--- src/rtl/gray_enc_arbiter_if.sv ---
// gray_enc_arbiter_if: requester, grant and Gray-coded output bus of the shared encoder
interface gray_enc_arbiter_if #(
  parameter int N_REQ = 4,
  parameter int DW    = 3,
  parameter int IDW   = 2,
  parameter int CW    = 8
);
  logic [N_REQ-1:0]    req;
  logic [N_REQ*DW-1:0] req_data;
  logic [N_REQ-1:0]    grant;
  logic                out_valid;
  logic [DW-1:0]       out_data;
  logic [IDW-1:0]      out_id;
  logic                out_ready;
  logic                busy;
  logic [CW-1:0]       xfer_cnt;
  modport master (
    output req, req_data, out_ready,
    input  grant, out_valid, out_data, out_id, busy, xfer_cnt
  );
  modport slave (
    input  req, req_data, out_ready,
    output grant, out_valid, out_data, out_id, busy, xfer_cnt
  );
endinterface

--- src/rtl/gray_enc_arbiter.sv ---
// gray_enc_arbiter: round-robin arbiter sharing one binary-to-Gray encoder among N_REQ requesters
module gray_enc_arbiter #(
  parameter int N_REQ = 4,
  parameter int DW    = 3,
  parameter int IDW   = 2,
  parameter int CW    = 8
) (
  input  logic                clk,
  input  logic                rst_n,
  gray_enc_arbiter_if.slave   bus
);
  typedef enum logic {EMPTY, FULL} state_t;
  state_t         state;
  logic [IDW-1:0] ptr, win;
  logic           found, accept, next_valid;
  logic [DW-1:0]  lane;
  // descending scan so the lowest offset from ptr wins
  always_comb begin
    win   = '0;
    found = 1'b0;
    for (int k = N_REQ - 1; k >= 0; k--) begin
      if (bus.req[(int'(ptr) + k) % N_REQ]) begin
        win   = IDW'((int'(ptr) + k) % N_REQ);
        found = 1'b1;
      end
    end
  end
  assign accept        = found && (state == EMPTY || bus.out_ready);
  assign next_valid    = accept || (state == FULL && !bus.out_ready);
  assign lane          = bus.req_data[int'(win)*DW +: DW];
  assign bus.grant     = (accept && rst_n) ? (N_REQ'(1) << win) : '0;
  assign bus.out_valid = state == FULL;
  always_ff @(posedge clk or negedge rst_n) begin
    if (!rst_n) begin
      state        <= EMPTY;
      bus.out_data <= '0;
      bus.out_id   <= '0;
      bus.busy     <= 1'b0;
      bus.xfer_cnt <= '0;
      ptr          <= '0;
    end else begin
      state    <= next_valid ? FULL : EMPTY;
      bus.busy <= (|bus.req) || next_valid;
      if (accept) begin
        bus.out_data <= lane ^ (lane >> 1);
        bus.out_id   <= win;
        ptr          <= (win == IDW'(N_REQ - 1)) ? '0 : win + 1'b1;
        bus.xfer_cnt <= bus.xfer_cnt + 1'b1;
      end
    end
  end
endmodule

--- src/flat_wrapper.sv ---
// flat-port wrapper written by rule: the top's interface ports become plain ports
module gray_enc_arbiter_flat 
#(
  parameter int N_REQ = 4,
  parameter int DW    = 3,
  parameter int IDW   = 2,
  parameter int CW    = 8
)
  (clk, rst_n, bus_req, bus_req_data, bus_out_ready, bus_grant, bus_out_valid, bus_out_data, bus_out_id, bus_busy, bus_xfer_cnt);
  gray_enc_arbiter_if #(.N_REQ(N_REQ), .DW(DW), .IDW(IDW), .CW(CW)) bus_i ();
  input  logic clk;
  input  logic rst_n;
  input wire logic [$bits(bus_i.req)-1:0] bus_req;
  input wire logic [$bits(bus_i.req_data)-1:0] bus_req_data;
  input wire logic [$bits(bus_i.out_ready)-1:0] bus_out_ready;
  output wire logic [$bits(bus_i.grant)-1:0] bus_grant;
  output wire logic [$bits(bus_i.out_valid)-1:0] bus_out_valid;
  output wire logic [$bits(bus_i.out_data)-1:0] bus_out_data;
  output wire logic [$bits(bus_i.out_id)-1:0] bus_out_id;
  output wire logic [$bits(bus_i.busy)-1:0] bus_busy;
  output wire logic [$bits(bus_i.xfer_cnt)-1:0] bus_xfer_cnt;
  assign bus_i.req = bus_req;
  assign bus_i.req_data = bus_req_data;
  assign bus_i.out_ready = bus_out_ready;
  assign bus_grant = bus_i.grant;
  assign bus_out_valid = bus_i.out_valid;
  assign bus_out_data = bus_i.out_data;
  assign bus_out_id = bus_i.out_id;
  assign bus_busy = bus_i.busy;
  assign bus_xfer_cnt = bus_i.xfer_cnt;
  gray_enc_arbiter #(.N_REQ(N_REQ), .DW(DW), .IDW(IDW), .CW(CW)) u_core (.clk(clk), .rst_n(rst_n), .bus(bus_i));
endmodule
--- config.mk ---
export PLATFORM = ihp-sg13g2
export DESIGN_NAME = gray_enc_arbiter_flat
export DESIGN_NICKNAME = d
export VERILOG_FILES = /design/src/rtl/gray_enc_arbiter_if.sv /design/src/rtl/gray_enc_arbiter.sv /design/src/flat_wrapper.sv
export SDC_FILE = /design/constraint.sdc
export NUM_CORES = 1
export LEC_CHECK = 0
export BUFFER_PORTS_ARGS = -buffer_cell sg13g2_buf_2
export CAP_MARGIN = 0
export CELL_PAD_IN_SITES_DETAIL_PLACEMENT = 2
export CELL_PAD_IN_SITES_GLOBAL_PLACEMENT = 2
export CORE_MARGIN = 25
export CORE_UTILIZATION = 34
export DETAILED_ROUTE_END_ITERATION = 8
export PLACE_DENSITY_LB_ADDON = 0.1
export SYNTH_ARGS = -nofsm -noshare
export SYNTH_HDL_FRONTEND = slang
export SYNTH_SLANG_ARGS = --single-unit
--- constraint.sdc ---
create_clock -name clk -period 3.3 [get_ports clk]
set_clock_uncertainty 0.2 [all_clocks]
set_input_delay 0.495 -clock clk [delete_from_list [all_inputs] [get_ports clk]]
set_output_delay 0.495 -clock clk [all_outputs]
set_load 0.1 [all_outputs]
; ---- After elaboration in Yosys (flattened, before gate mapping)
; Cells that the tools add are included.
[classes]
n_mux = 22
n_mul = 1
n_bitwise = 5
reduce_logical = 11
eq_ne = 1
n_lt_le_gt_ge = 4
add_sub_neg = 5
shift = 2
div = 0
[ops]
columns = operator, n
row1 = indexed part select 12 x 32 -> 3 bit, 1
row2 = < comparator 3 x 4 -> 1 bit (second input constant), 3
row3 = 2-to-1 mux 1 bit, 12
row4 = 2-to-1 mux 2 bit, 5
row5 = adder 8 x 1 -> 8 bit (second input constant), 1
row6 = binary-select mux 1 bit (select 2 bit), 4
row7 = OR reduction 2 bit, 3
row8 = adder 2 x 1 -> 2 bit (second input constant), 2
row9 = adder 2 bit (second input constant), 2
row10 = multiplier 2 x 2 -> 4 bit (second input constant), 1
row11 = 2-to-1 mux 4 bit, 1
row12 = OR reduction 4 bit, 1
row13 = << shifter 1 x 2 -> 4 bit (first input constant), 1
row14 = bitwise AND 1 bit (first input constant), 3
row15 = logical AND 1 bit, 3
row16 = logical OR 1 bit, 3
row17 = < comparator 2 x 3 -> 1 bit (second input constant), 1
row18 = XOR 3 x 2 -> 3 bit, 1
row19 = equality test 2 bit (second input constant), 1
row20 = zero test 1 bit, 1
row21 = NOT 1 bit, 1
[totals]
romBits = 0
wordCells = 57
memories = 0
ramBits = 0
latch_bits = 0
regBits = 17

; ---- Longest topological paths before layout
; Gate-level depths: netlist (run 1).
[depth]
ltp_word = 13
depth_mapped = 6
depth_no_buf = 5

; ---- Worst setup path before layout (run 1)
; Ideal clock, no wire load.
[synth_path]
path_kind = in2out
startpoint = in bus_req[0]
endpoint = out bus_grant[1]
cell_stages = 6
path_slack_ns = 0.740
required_ns = 2.605
arrival_time_ns = 1.865
n_path_buf = 1
path_cell_list = a21o_1 a21oi_1 o21ai_1 buf_4 inv_1 nor3_1
[synth_via]
elab_chain_len = 10
word_cells_on_any_way = 23
classes_between = 1 x shift / 20 x mux / 2 x reduce/logical
[synth_rtl]
columns = item, line
row1 = from (decl), flat_wrapper.sv:13  ; input wire logic [$bits(bus_i.req)-1:0] bus_req;
row2 = binary-select mux 1 bit (select 2 bit), gray_enc_arbiter.sv:22  ; if (bus.req[(int'(ptr) + k) % N_REQ]) begin
row3 = 2-to-1 mux 1 bit (not written as such) (2 in series), gray_enc_arbiter.sv:22
row4 = 2-to-1 mux 1 bit (4 in series), gray_enc_arbiter.sv:22
row5 = logical AND 1 bit, gray_enc_arbiter.sv:28  ; assign accept = found && (state == EMPTY || bus.out_ready);
row6 = logical AND 1 bit, gray_enc_arbiter.sv:31  ; assign bus.grant = (accept && rst_n) ? (N_REQ'(1) << win) : '0;
row7 = 2-to-1 mux 4 bit *, gray_enc_arbiter.sv:31
row8 = to (decl), flat_wrapper.sv:16  ; output wire logic [$bits(bus_i.grant)-1:0] bus_grant;
; Every way passes the cells marked *; elsewhere a longest branch is shown, timed or not. The select of a mux whose other input is x is not followed.

; ---- Worst setup path after layout (run 1)
; Ends and elaborated chain as after synthesis.

==> out/qor.txt, run 1 <==
status: finished, final reports clean
initial DRC count: 21
Worst EP required: 2.60 ns
Pwr Density: 454 nW/um2
post-CTS setup repair buffer count: 0
Clock transition at path regs: 0.05 ns
Highest Clock Rate: 0.414 GHz
initial antenna violation count: 0
DR WL/cell: 28.8 um
Filler cells: 300
r2r startpoint: u_core.ptr[1]
reg2reg end: u_core.bus.out_data[0]
H-tree depth: 2
global-route wire length before repair: 5.65 mm
final setup vio count: 0
I/O Buffers: 37
Syn Area/Cell: 18.9 um2
Cell Area, Placed: 1940 um2
worst hold path type: reg2reg
DRC: 0
nets: 149
Worst-Margin Slew: 0.520 ns
DRT antenna net count: 0
dpl cells: 123
fin crit share: 73.2%
via count: 700
unrepaired setup endpoints after global routing: false
Max clock buf depth: 2
GR Util Metal3: 6.00%
Via density: 5.47
syn_nets: 105
Post-Syn Area: 1620 um2
pins over their fanout limit: 0
clock tree from TritonCTS: done
number of buffers created by CTS: 5
GP Congestion: 0.546
most frequent cells in the layout: 42 x buf_2, 16 x dfrbpq_1, 15 x xnor2_1
FF+latch count, synth: 16
GR Overflow Total: 0
Die ar.: 14200 um2
FF+latch area: 784 um2
Ant. Diodes: 0
die width: 119 um
Die Height: 119 um
DPL Wire Length: 3.10 mm
drt total wl: 3.69 mm
Worst setup EP type: primary output
DRT Pass-1 Iters: 3
post-synthesis cell type count: 26
YS warnings: 1
R2R depth: 5
maximum vdd ir drop: 0.00362 V
share of post-route cells with drive strength above 1: 35.2%
global routing Metal4 resource utilization: 0%
vias in the first global route: 799
Top FF cell, synth: dfrbpq_1
crit path from: bus_req[0]
Worst slew margin: 79.2%
Final Hold Vio Count: 0
area of the multi-input gates: 766 um2
most used routing layer: Metal2
Core ar.: 4380 um2
crit path to: bus_grant[1]
Syn-to-layout area delta: 22.5%
hold buffers post-CTS: 0
R2R Setup Slk: 1.74 ns
Worst EP arrival: 1.72 ns
Clock Sinks: 16
worst skew pair latency: 0.18 ns
Max-cap violations: 0
largest net degree at the start of global routing: 9
Ports: 38
startpoint types: input port
Non-Filler Instances: 128
Pleak: 155 nW
Tap Cells: 0
clk root buf: buf_2
Initial Util: 37.0%
Final Critical Period: 2.42 ns
setup TNS: 0 ns
# resized after CTS: 0
Worst Path Max Fanout: 7
Metal2 usage: 9.77%
Site Rows: 17
post-synthesis sequential area ratio: 48.3%
commonest non-fill, non-tap cell in the layout: buf_2
Mapped Cells: 86
critical path class: in2out
max-slew violations: 0
Overall Global Routing Usage: 3.83%
Finished Cell Area: 1990 um2
-- per-layer routing --
layer,wire length (um),share of wire [%]
Metal2,2040,55
Metal3,1650,45
Metal4,0,0
Metal5,0,0
-- layout make-up --
cell class                      count  area share (%)
Clock buffer                        5            2.28
Sequential cell                    16            39.5
Inverter                            5            1.37
Multi-Input combinational cell     61            38.5
Timing Repair Buffer               41            18.4
-- through the flow --
| step | util, % | setup WS (ns) | hold WS, ns | power, mW |
|---|---|---|---|---|
| global placement | 44.3 | 0.927 | 0.0705 | 0.838 |
| CTS | 45.4 | 0.854 | 0.0896 | 0.915 |
| global route | 45.4 | 0.780 | 0.0933 | 0.947 |
| floorplan | - | 0.740 | 0.101 | 0.750 |
| detailed placement | 44.3 | 0.859 | 0.0731 | 0.843 |
| finish | 45.4 | 0.884 | 0.0825 | 0.903 |
-- synthesized netlist by cell type, types with 2 or more instances --
master | count | share of area, %
a21oi_1 | 4 | 2.2
buf_4 | 2 | 1.8
dfrbpq_1 | 16 | 48
inv_1 | 5 | 1.7
mux2_1 | 2 | 2.2
mux4_1 | 3 | 7.0
nand2_1 | 4 | 1.8
nand2b_1 | 3 | 1.7
nand3_1 | 2 | 1.1
nor2_1 | 7 | 3.1
nor2b_1 | 3 | 1.7
nor3_1 | 3 | 1.7
o21ai_1 | 4 | 2.2
xnor2_1 | 15 | 13
xor2_1 | 2 | 1.8
-- cells by family after synthesis --
group,after synthesis,synth area share [%]
mux,5,9.28
simple gates,29,16.6
flops,16,48.3
compound gates,10,6.15
buf+inv,9,4.47
xor+xnor,17,15.2
-- worst min-delay path by stage --
stage	startpoint	end	depth (start not counted)
global route	u_core.bus.xfer_cnt[7]	u_core.bus.xfer_cnt[7]	1
CTS	u_core.bus.xfer_cnt[7]	u_core.bus.xfer_cnt[7]	1
finish	u_core.bus.xfer_cnt[7]	u_core.bus.xfer_cnt[7]	1
detailed placement	u_core.bus.xfer_cnt[7]	u_core.bus.xfer_cnt[7]	1
floorplan	u_core.ptr[1]	u_core.ptr[1]	2
global placement	u_core.bus.xfer_cnt[7]	u_core.bus.xfer_cnt[7]	1
-- critical path, cell delays in order --
cell and delay, ns:
buf_2 0.07, a21o_1 0.11, a21oi_1 0.06, o21ai_1 0.41, inv_1 0.16, nor3_1 0.15
buf_2 0.26
-- state kept, by name (all words and copies together) (netlist names) --
name,count
u_core.bus.xfer_cnt,8
u_core.bus.busy,1
u_core.ptr,2
u_core.bus.out_data,3
u_core.bus.out_id,2
-- power by group --
group	total, mW	internal [mW]	switching (mW)
sequential	0.400	0.361	0.0397
combinational	0.431	0.115	0.315
clock	0.0719	0.0300	0.0418
total	0.903	0.506	0.397
No activity file was read; power rests on OpenSTA's default activity.
==> run 2: changes to the inputs <==
--- a/config.mk
+++ b/config.mk
@@ -5,12 +5,14 @@
 export SDC_FILE = /design/constraint.sdc
 export NUM_CORES = 1
 export LEC_CHECK = 0
+export ABC_AREA = 1
 export BUFFER_PORTS_ARGS = -buffer_cell sg13g2_buf_2
 export CAP_MARGIN = 0
 export CELL_PAD_IN_SITES_DETAIL_PLACEMENT = 2
 export CELL_PAD_IN_SITES_GLOBAL_PLACEMENT = 2
+export CORE_ASPECT_RATIO = 1.4
 export CORE_MARGIN = 25
-export CORE_UTILIZATION = 34
+export CORE_UTILIZATION = 31
 export DETAILED_ROUTE_END_ITERATION = 8
 export PLACE_DENSITY_LB_ADDON = 0.1
 export SYNTH_ARGS = -nofsm -noshare
==> constraint.sdc (replaced) <==
create_clock -name clk -period 2.25 [get_ports clk]
set_clock_uncertainty 0.2 [all_clocks]
set_input_delay 0.3375 -clock clk [delete_from_list [all_inputs] [get_ports clk]]
set_output_delay 0.3375 -clock clk [all_outputs]
set_load 0.1 [all_outputs]
==> out/qor.txt, run 2 <==
pins over their fanout limit: 0 (unchanged)
I/O Buffers: 37 (unchanged)
maximum vdd ir drop: 0.00510 V (+41%)
post-synthesis sequential area ratio: 39.8% (-8.5 points)
Overall Global Routing Usage: 4.33% (+0.49 points)
Max-cap violations: 0 (unchanged)
Die ar.: 16900 um2 (+19%)
global-route wire length before repair: 8.12 mm (+44%)
most frequent cell after synthesis: nand2_1
Worst-Margin Slew: 0.231 ns (-0.289 ns)
clock power share: 7.0% (-1.0 points)
Worst setup EP type: primary output
Regs by FF count: u_core.bus.xfer_cnt: 8 flops, u_core.bus.out_data: 3 flops
Via density: 5.42 (-0.84%)
FF+latch count, synth: 16 (unchanged)
Pleak: 231 nW (+49%)
DR WL/cell: 26.6 um (-7.6%)
Setup Slack @ Placement: 0.190 ns (-0.668 ns)
Critical Path Most Common Cell: nand2_1
vias in the first global route: 1164 (+46%)
Critical-path top delay cell: dfrbpq_2
Syn Area/Cell: 13.7 um2 (-28%)
Initial Util: 32.5% (-4.5 points)
HP Start: u_core.bus.xfer_cnt[7]
Switching Share: 51.6% (+7.6 points)
Highest Clock Rate: 0.472 GHz
Commonest cells post-synth: 34 x nand2_1, 16 x dfrbpq_1, 15 x nor2_1, 12 x nand3_1, 10 x nor2b_1
Ant. Diodes: 0 (unchanged)
Reg with most FFs: u_core.bus.xfer_cnt
Comb pwr share: 63.0% (+15 points)
Worst EP required: 1.71 ns (-0.89 ns)
clk root buf: buf_4
cell taking the most area after synthesis: dfrbpq_1
Cell Area, Placed: 2310 um2 (+19%)
crit-path leading delay family: simple AND/OR/NAND/NOR gates
worst skew pair latency: 0.18 ns (about the same)
largest net degree at the start of global routing: 8 (-1)
Ports: 38 (unchanged)
setup TNS: 0 ns (unchanged)
Mapped Cells: 144 (+67%)
Worst slew margin: 90.8% (+12 points)
DPL Wire Length: 4.43 mm (+43%)
YS warnings: 1 (unchanged)
R2R Setup Slk: 0.29 ns (-1.45 ns)
Clock Sinks: 16 (unchanged)
Hold Path End: u_core.bus.xfer_cnt[7]
max-slew violations: 0 (unchanged)
drt total wl: 5.16 mm (+40%)
post-synthesis cell type count: 24 (-7.7%)
Tap Cells: 0 (unchanged)
Die Height: 144 um (+21%)
ranking of synthesized cells by area: dfrbpq_1 40%, nand2_1 13%, nor2_1 5.5%
commonest non-fill, non-tap cell in the layout: buf_2
Filler cells: 444 (+48%)
Layout Utilization: 40.1% (-5.3 points)
worst hold path type: reg2reg
Top FF cell, synth: dfrbpq_1
Post-Syn Area: 1970 um2 (+21%)
Final Hold Vio Count: 0 (unchanged)
Flop pwr share: 30.0% (-14 points)
Max clock buf depth: 2 (unchanged)
max reg flops: 8 (unchanged)
DRC: 0 (unchanged)
startpoint types: flip-flop
H-tree depth: 2 (unchanged)
fin worst setup slack: 0.131 ns (-0.753 ns)
Core ar.: 6050 um2 (+38%)
FF+latch area: 786 um2 (+0.23%)
fin crit share: 94.2%
internal power: 1.01 mW (+100%)
status: finished, final reports clean
reg2reg end: u_core.bus.out_data[1]
via count: 1052 (+50%)
DRT Pass-1 Iters: 4 (+1)
Final Critical Period: 2.12 ns
clock tree from TritonCTS: done
initial antenna violation count: 0 (unchanged)
initial DRC count: 78 (+270%)
cell count of the worst hold path: 1 (unchanged)
Switch Pwr: 1.07 mW (+170%)
Worst Path Max Fanout: 6 (-1)
Worst EP arrival: 1.58 ns (-0.14 ns)
worst-path cell chain: buf_1 > xnor2_1 > nand2_1 > nand2_1 > nand2_1 > nand3_1 > nand2_2 > nand2_1 > nor2b_1 > buf_8
share of post-route cells with drive strength above 1: 32.5% (-2.7 points)
GP Congestion: 0.499 (-8.5%)
Syn-to-layout area delta: 23.3%
Yosys top cell area share: 39.8% (-8.5 points)
Site Rows: 24 (+7)
WP buf/inv: 2 (-1)
final setup vio count: 0 (unchanged)
crit path from: u_core.ptr[0]
Pwr Density: 859 nW/um2 (+89%)
R2R depth: 15 (+10)
CP peak stage delay: 0.24 ns (-0.17 ns)
r2r startpoint: u_core.ptr[0]
Finished Cell Area: 2430 um2 (+22%)
critical path class: reg2out
die width: 117 um (-1.4%)
area of the multi-input gates: 1050 um2 (+38%)
nets: 215 (+44%)
most frequent cells in the layout: 34 x buf_2, 33 x nand2_1, 15 x nor2_1, 15 x dfrbpq_1, 12 x nand3_1
DRT antenna net count: 0 (unchanged)
number of buffers created by CTS: 5 (unchanged)
syn_nets: 163 (+55%)
Clock transition at path regs: 0.03 ns (-0.02 ns)
GR Overflow Total: 0 (unchanged)
-- run 2: per-layer routing --
layer / global-route usage, % / wire [um]
Metal4: 0 / 48
Metal5: 0 / 0
Metal2: 12.8 / 3330
Metal3: 5.32 / 1780
-- run 2: what timing repair did --
action	4_1_cts	5_1_grt
cloned	0	0
gates resized for setup	1	5
hold buffers	0	0
endpoints found under the setup margin	1	5
endpoints found under the hold margin	0	0
pin swaps	0	0
setup buffers	0	2
-- run 2: worst max-delay path by stage --
stage                     depth (start not counted)  slack (ns)           end
after floorplan                                   8        0.07  bus_grant[0]
after global placement                            8        0.29  bus_grant[0]
after detailed placement                         11        0.19  bus_grant[1]
after CTS                                        11        0.01  bus_grant[3]
after global routing                             10       -0.02  bus_grant[1]
final                                            10        0.13  bus_grant[1]
-- run 2: kinds of logic (layout without fill, tap and decap cells) --
family	Yosys count	in the layout	synth area share, %
and+or+nand+nor	96	96	42.3
DFF	16	16	39.8
buffers and inverters	14	64	6.82
AOI/OAI and AO/OA	9	9	4.42
xor gates and xnor gates	9	9	6.64
-- run 2: area by class of cell --
type / instances / area share, %
clock buffers: 5 / 2.99
inverters: 11 / 3.06
multi-input cells: 114 / 43.4
flip-flops and latches: 16 / 32.4
repair buffers: 48 / 18.2
-- run 2: through the flow --
stage	std cells	total power, mW	hold slack, ns
final	194	2.09	0.0854
after global routing	194	2.25	0.108
after CTS	192	2.09	0.0916
after detailed placement	187	1.93	0.0789
after global placement	187	1.90	0.0711
after floorplan	144	1.63	0.158
-- run 2: power groups by stage --
stage          Sequential (mW)  Combinational [mW]  Clock, mW
2_1_floorplan            0.953               0.681          0
3_3_place_gp             0.624                1.28          0
3_5_place_dp             0.630                1.30          0
4_1_cts                  0.627                1.31      0.150
5_1_grt                  0.639                1.45      0.161
6_report                 0.626                1.31      0.146
-- run 2: worst register-to-register path, stage delays in order (launching register included) --
cell and delay, ns:
dfrbpq_2 0.24, buf_1 0.16, xnor2_1 0.11, nand2_1 0.08
nand2_1 0.07, nand2_1 0.06, nand3_1 0.21, nand2_2 0.12
buf_1 0.16, nor2_2 0.08, nand2_1 0.04, nand2_1 0.06
nor2_2 0.08, nand2_1 0.06, nand3_1 0.06, nand2_1 0.05
==> run 3: changes to the inputs <==
--- a/config.mk
+++ b/config.mk
@@ -11,7 +11,7 @@
 export CELL_PAD_IN_SITES_DETAIL_PLACEMENT = 2
 export CELL_PAD_IN_SITES_GLOBAL_PLACEMENT = 2
 export CORE_ASPECT_RATIO = 1.4
-export CORE_MARGIN = 25
+export CORE_MARGIN = 24
 export CORE_UTILIZATION = 31
 export DETAILED_ROUTE_END_ITERATION = 8
 export PLACE_DENSITY_LB_ADDON = 0.1
==> out/qor.txt, run 3 (synthesized netlist as in run 2, its figures left out) <==
status: finished, final reports clean
via count: 1067 (+1.4%)
GR Util Metal3: 5.81% (+0.49 points)
fin crit share: 92.2% (-2.0 points)
Worst EP arrival: 1.54 ns (-0.04 ns)
Via density: 5.50 (+1.4%)
worst-path cell chain: nor2_1 > nor3_2 > nor2_1 > nand2_1 > nand3_1 > nand2_2 > nand2_1 > nor2b_1 > buf_2
Ports: 38 (unchanged)
DR WL/cell: 26.1 um (-1.8%)
Clock Sinks: 16 (unchanged)
number of buffers created by CTS: 5 (unchanged)
unrepaired setup endpoints after global routing: false
Cell Area, Placed: 2300 um2 (-0.31%)
max-slew violations: 0 (unchanged)
Syn-to-layout area delta: 21.8%
Max clock buf depth: 2 (unchanged)
Pwr Density: 866 nW/um2 (+0.85%)
Final Hold Vio Count: 0 (unchanged)
most frequent cells in the layout: 37 x buf_2, 34 x nand2_1, 15 x nor2_1, 15 x dfrbpq_1, 12 x nand3_1
Flop pwr share: 30.6% (+0.6 points)
global routing Metal4 resource utilization: 0% (unchanged)
clk root buf: buf_4
Die Height: 142 um (-1.4%)
commonest non-fill, non-tap cell in the layout: buf_2
setup TNS: 0 ns (unchanged)
GP Congestion: 0.486 (-2.7%)
clock tree from TritonCTS: done
initial DRC count: 73 (-6.4%)
final setup vio count: 0 (unchanged)
Critical-path top delay cell: dfrbpq_2
worst hold path type: reg2reg
clock power share: 6.9% (about the same)
Switch Pwr: 1.08 mW (+0.11%)
worst hold slack: 0.0942 ns (+0.00882 ns)
Core ar.: 6100 um2 (+0.72%)
nets: 215 (unchanged)
Die ar.: 16400 um2 (-3.1%)
Pleak: 230 nW (-0.60%)
Tap Cells: 0 (unchanged)
Overall Global Routing Usage: 4.39% (+0.064 points)
Final Total Pwr: 2.08 mW (-0.36%)
Worst-Margin Slew: 0.232 ns (+0.000498 ns)
vias in the first global route: 1155 (-0.77%)
Comb pwr share: 62.5% (-0.5 points)
crit-path leading delay family: simple AND/OR/NAND/NOR gates
Worst EP required: 1.71 ns (about the same)
Metal2 usage: 12.7% (-0.11 points)
Clock transition at path regs: 0.03 ns (about the same)
largest net degree at the start of global routing: 9 (+1)
critical path class: reg2out
WP buf/inv: 1 (-1)
startpoint types: flip-flop
Initial Util: 32.3% (-0.23 points)
worst skew pair latency: 0.18 ns (about the same)
Layout Utilization: 39.3% (-0.76 points)
H-tree depth: 2 (unchanged)
die width: 115 um (-1.7%)
share of post-route cells with drive strength above 1: 32.0% (-0.52 points)
initial antenna violation count: 0 (unchanged)
maximum vdd ir drop: 0.00351 V (-31%)
Highest Clock Rate: 0.482 GHz (+2.2%)
DRT antenna net count: 0 (unchanged)
Ant. Diodes: 0 (unchanged)
drt total wl: 5.07 mm (-1.8%)
I/O Buffers: 37 (unchanged)
DPL Wire Length: 4.44 mm (+0.14%)
Regs by FF count: u_core.bus.xfer_cnt: 8 flops, u_core.bus.out_data: 3 flops
DRC: 0 (unchanged)
Site Rows: 24 (unchanged)
Final Critical Period: 2.07 ns (-0.0450 ns)
hold buffers post-CTS: 0 (unchanged)
Worst Path Max Fanout: 8 (+2)
internal power: 1.00 mW (-0.86%)
Worst setup EP type: primary output
Finished Cell Area: 2400 um2 (-1.2%)
most used routing layer: Metal2
Reg with most FFs: u_core.bus.xfer_cnt
CP peak stage delay: 0.27 ns (+0.03 ns)
Switching Share: 51.8% (+0.24 points)
GR Overflow Total: 0 (unchanged)
pins over their fanout limit: 0 (unchanged)
Worst slew margin: 90.8% (about the same)
Max-cap violations: 0 (unchanged)
global-route wire length before repair: 7.95 mm (-2.1%)
max reg flops: 8 (unchanged)
DRT Pass-1 Iters: 4 (unchanged)
## run 3: cell types whose count changed in the layout (fill, tap and decap cells not counted)
| cell | before | now |
|---|---|---|
| buf_2 | 34 | 37 |
| buf_4 | 7 | 5 |
| buf_8 | 1 | 0 |
| nand2_1 | 33 | 34 |
| nand2_2 | 8 | 7 |
## run 3: per-stage QoR
step                cells  setup WS (ns)
CTS                   191         0.0333
floorplan             144         0.0711
global placement      186          0.290
global route          194        0.00963
detailed placement    186          0.224
finish                194          0.176
## run 3: path summary, 6_finish.rpt
check                                      from                endpoint  slack, ns  depth (start not counted)
min in group asynchronous                 rst_n  u_core.bus.out_data[1]       0.14                          1
max                               u_core.ptr[0]            bus_grant[1]       0.18                          9
min reg2reg                u_core.bus.out_id[0]    u_core.bus.out_id[0]       0.09                          2
min                        u_core.bus.out_id[0]    u_core.bus.out_id[0]       0.09                          2
max reg2reg                       u_core.ptr[0]  u_core.bus.out_data[0]       0.39                         14
max in group asynchronous                 rst_n  u_core.bus.xfer_cnt[1]       1.42                          2
## run 3: power by group through the flow
stage	sequential, mW	clock, mW	combinational (mW)
finish	0.635	0.144	1.30
global route	0.648	0.164	1.42
CTS	0.635	0.149	1.30
detailed placement	0.637	0	1.30
global placement	0.630	0	1.26
floorplan	0.953	0	0.681
## run 3: layer usage
metal	vias up	part of all wire [%]	wire, um
Metal3	15	38	1940
Metal5	-	0	0
Metal4	0	0.91	46
Metal1	570	-	-
Metal2	482	61	3080
## run 3: worst min-delay path, delay by kind of cell, from the launching register on
kind,cells,cell delay [ns]
buffers and inverters,1,0.03
AO/OA/AOI/OAI,1,0.05
flip-flops,1,0.18
## run 3: cell type report
type                            instances  area, um2
Clock buffer                            5       72.6
Fill cell                             476       3700
Inverter                               11       74.4
Multi-Input combinational cell        114       1050
Sequential cell                        16        786
Timing Repair Buffer                   48        415
## run 3: timing repair
item | 4_1_cts | 5_1_grt
setup buffers | 0 | 3
setup endpoints to repair | 0 | 4
resized for setup | 0 | 1
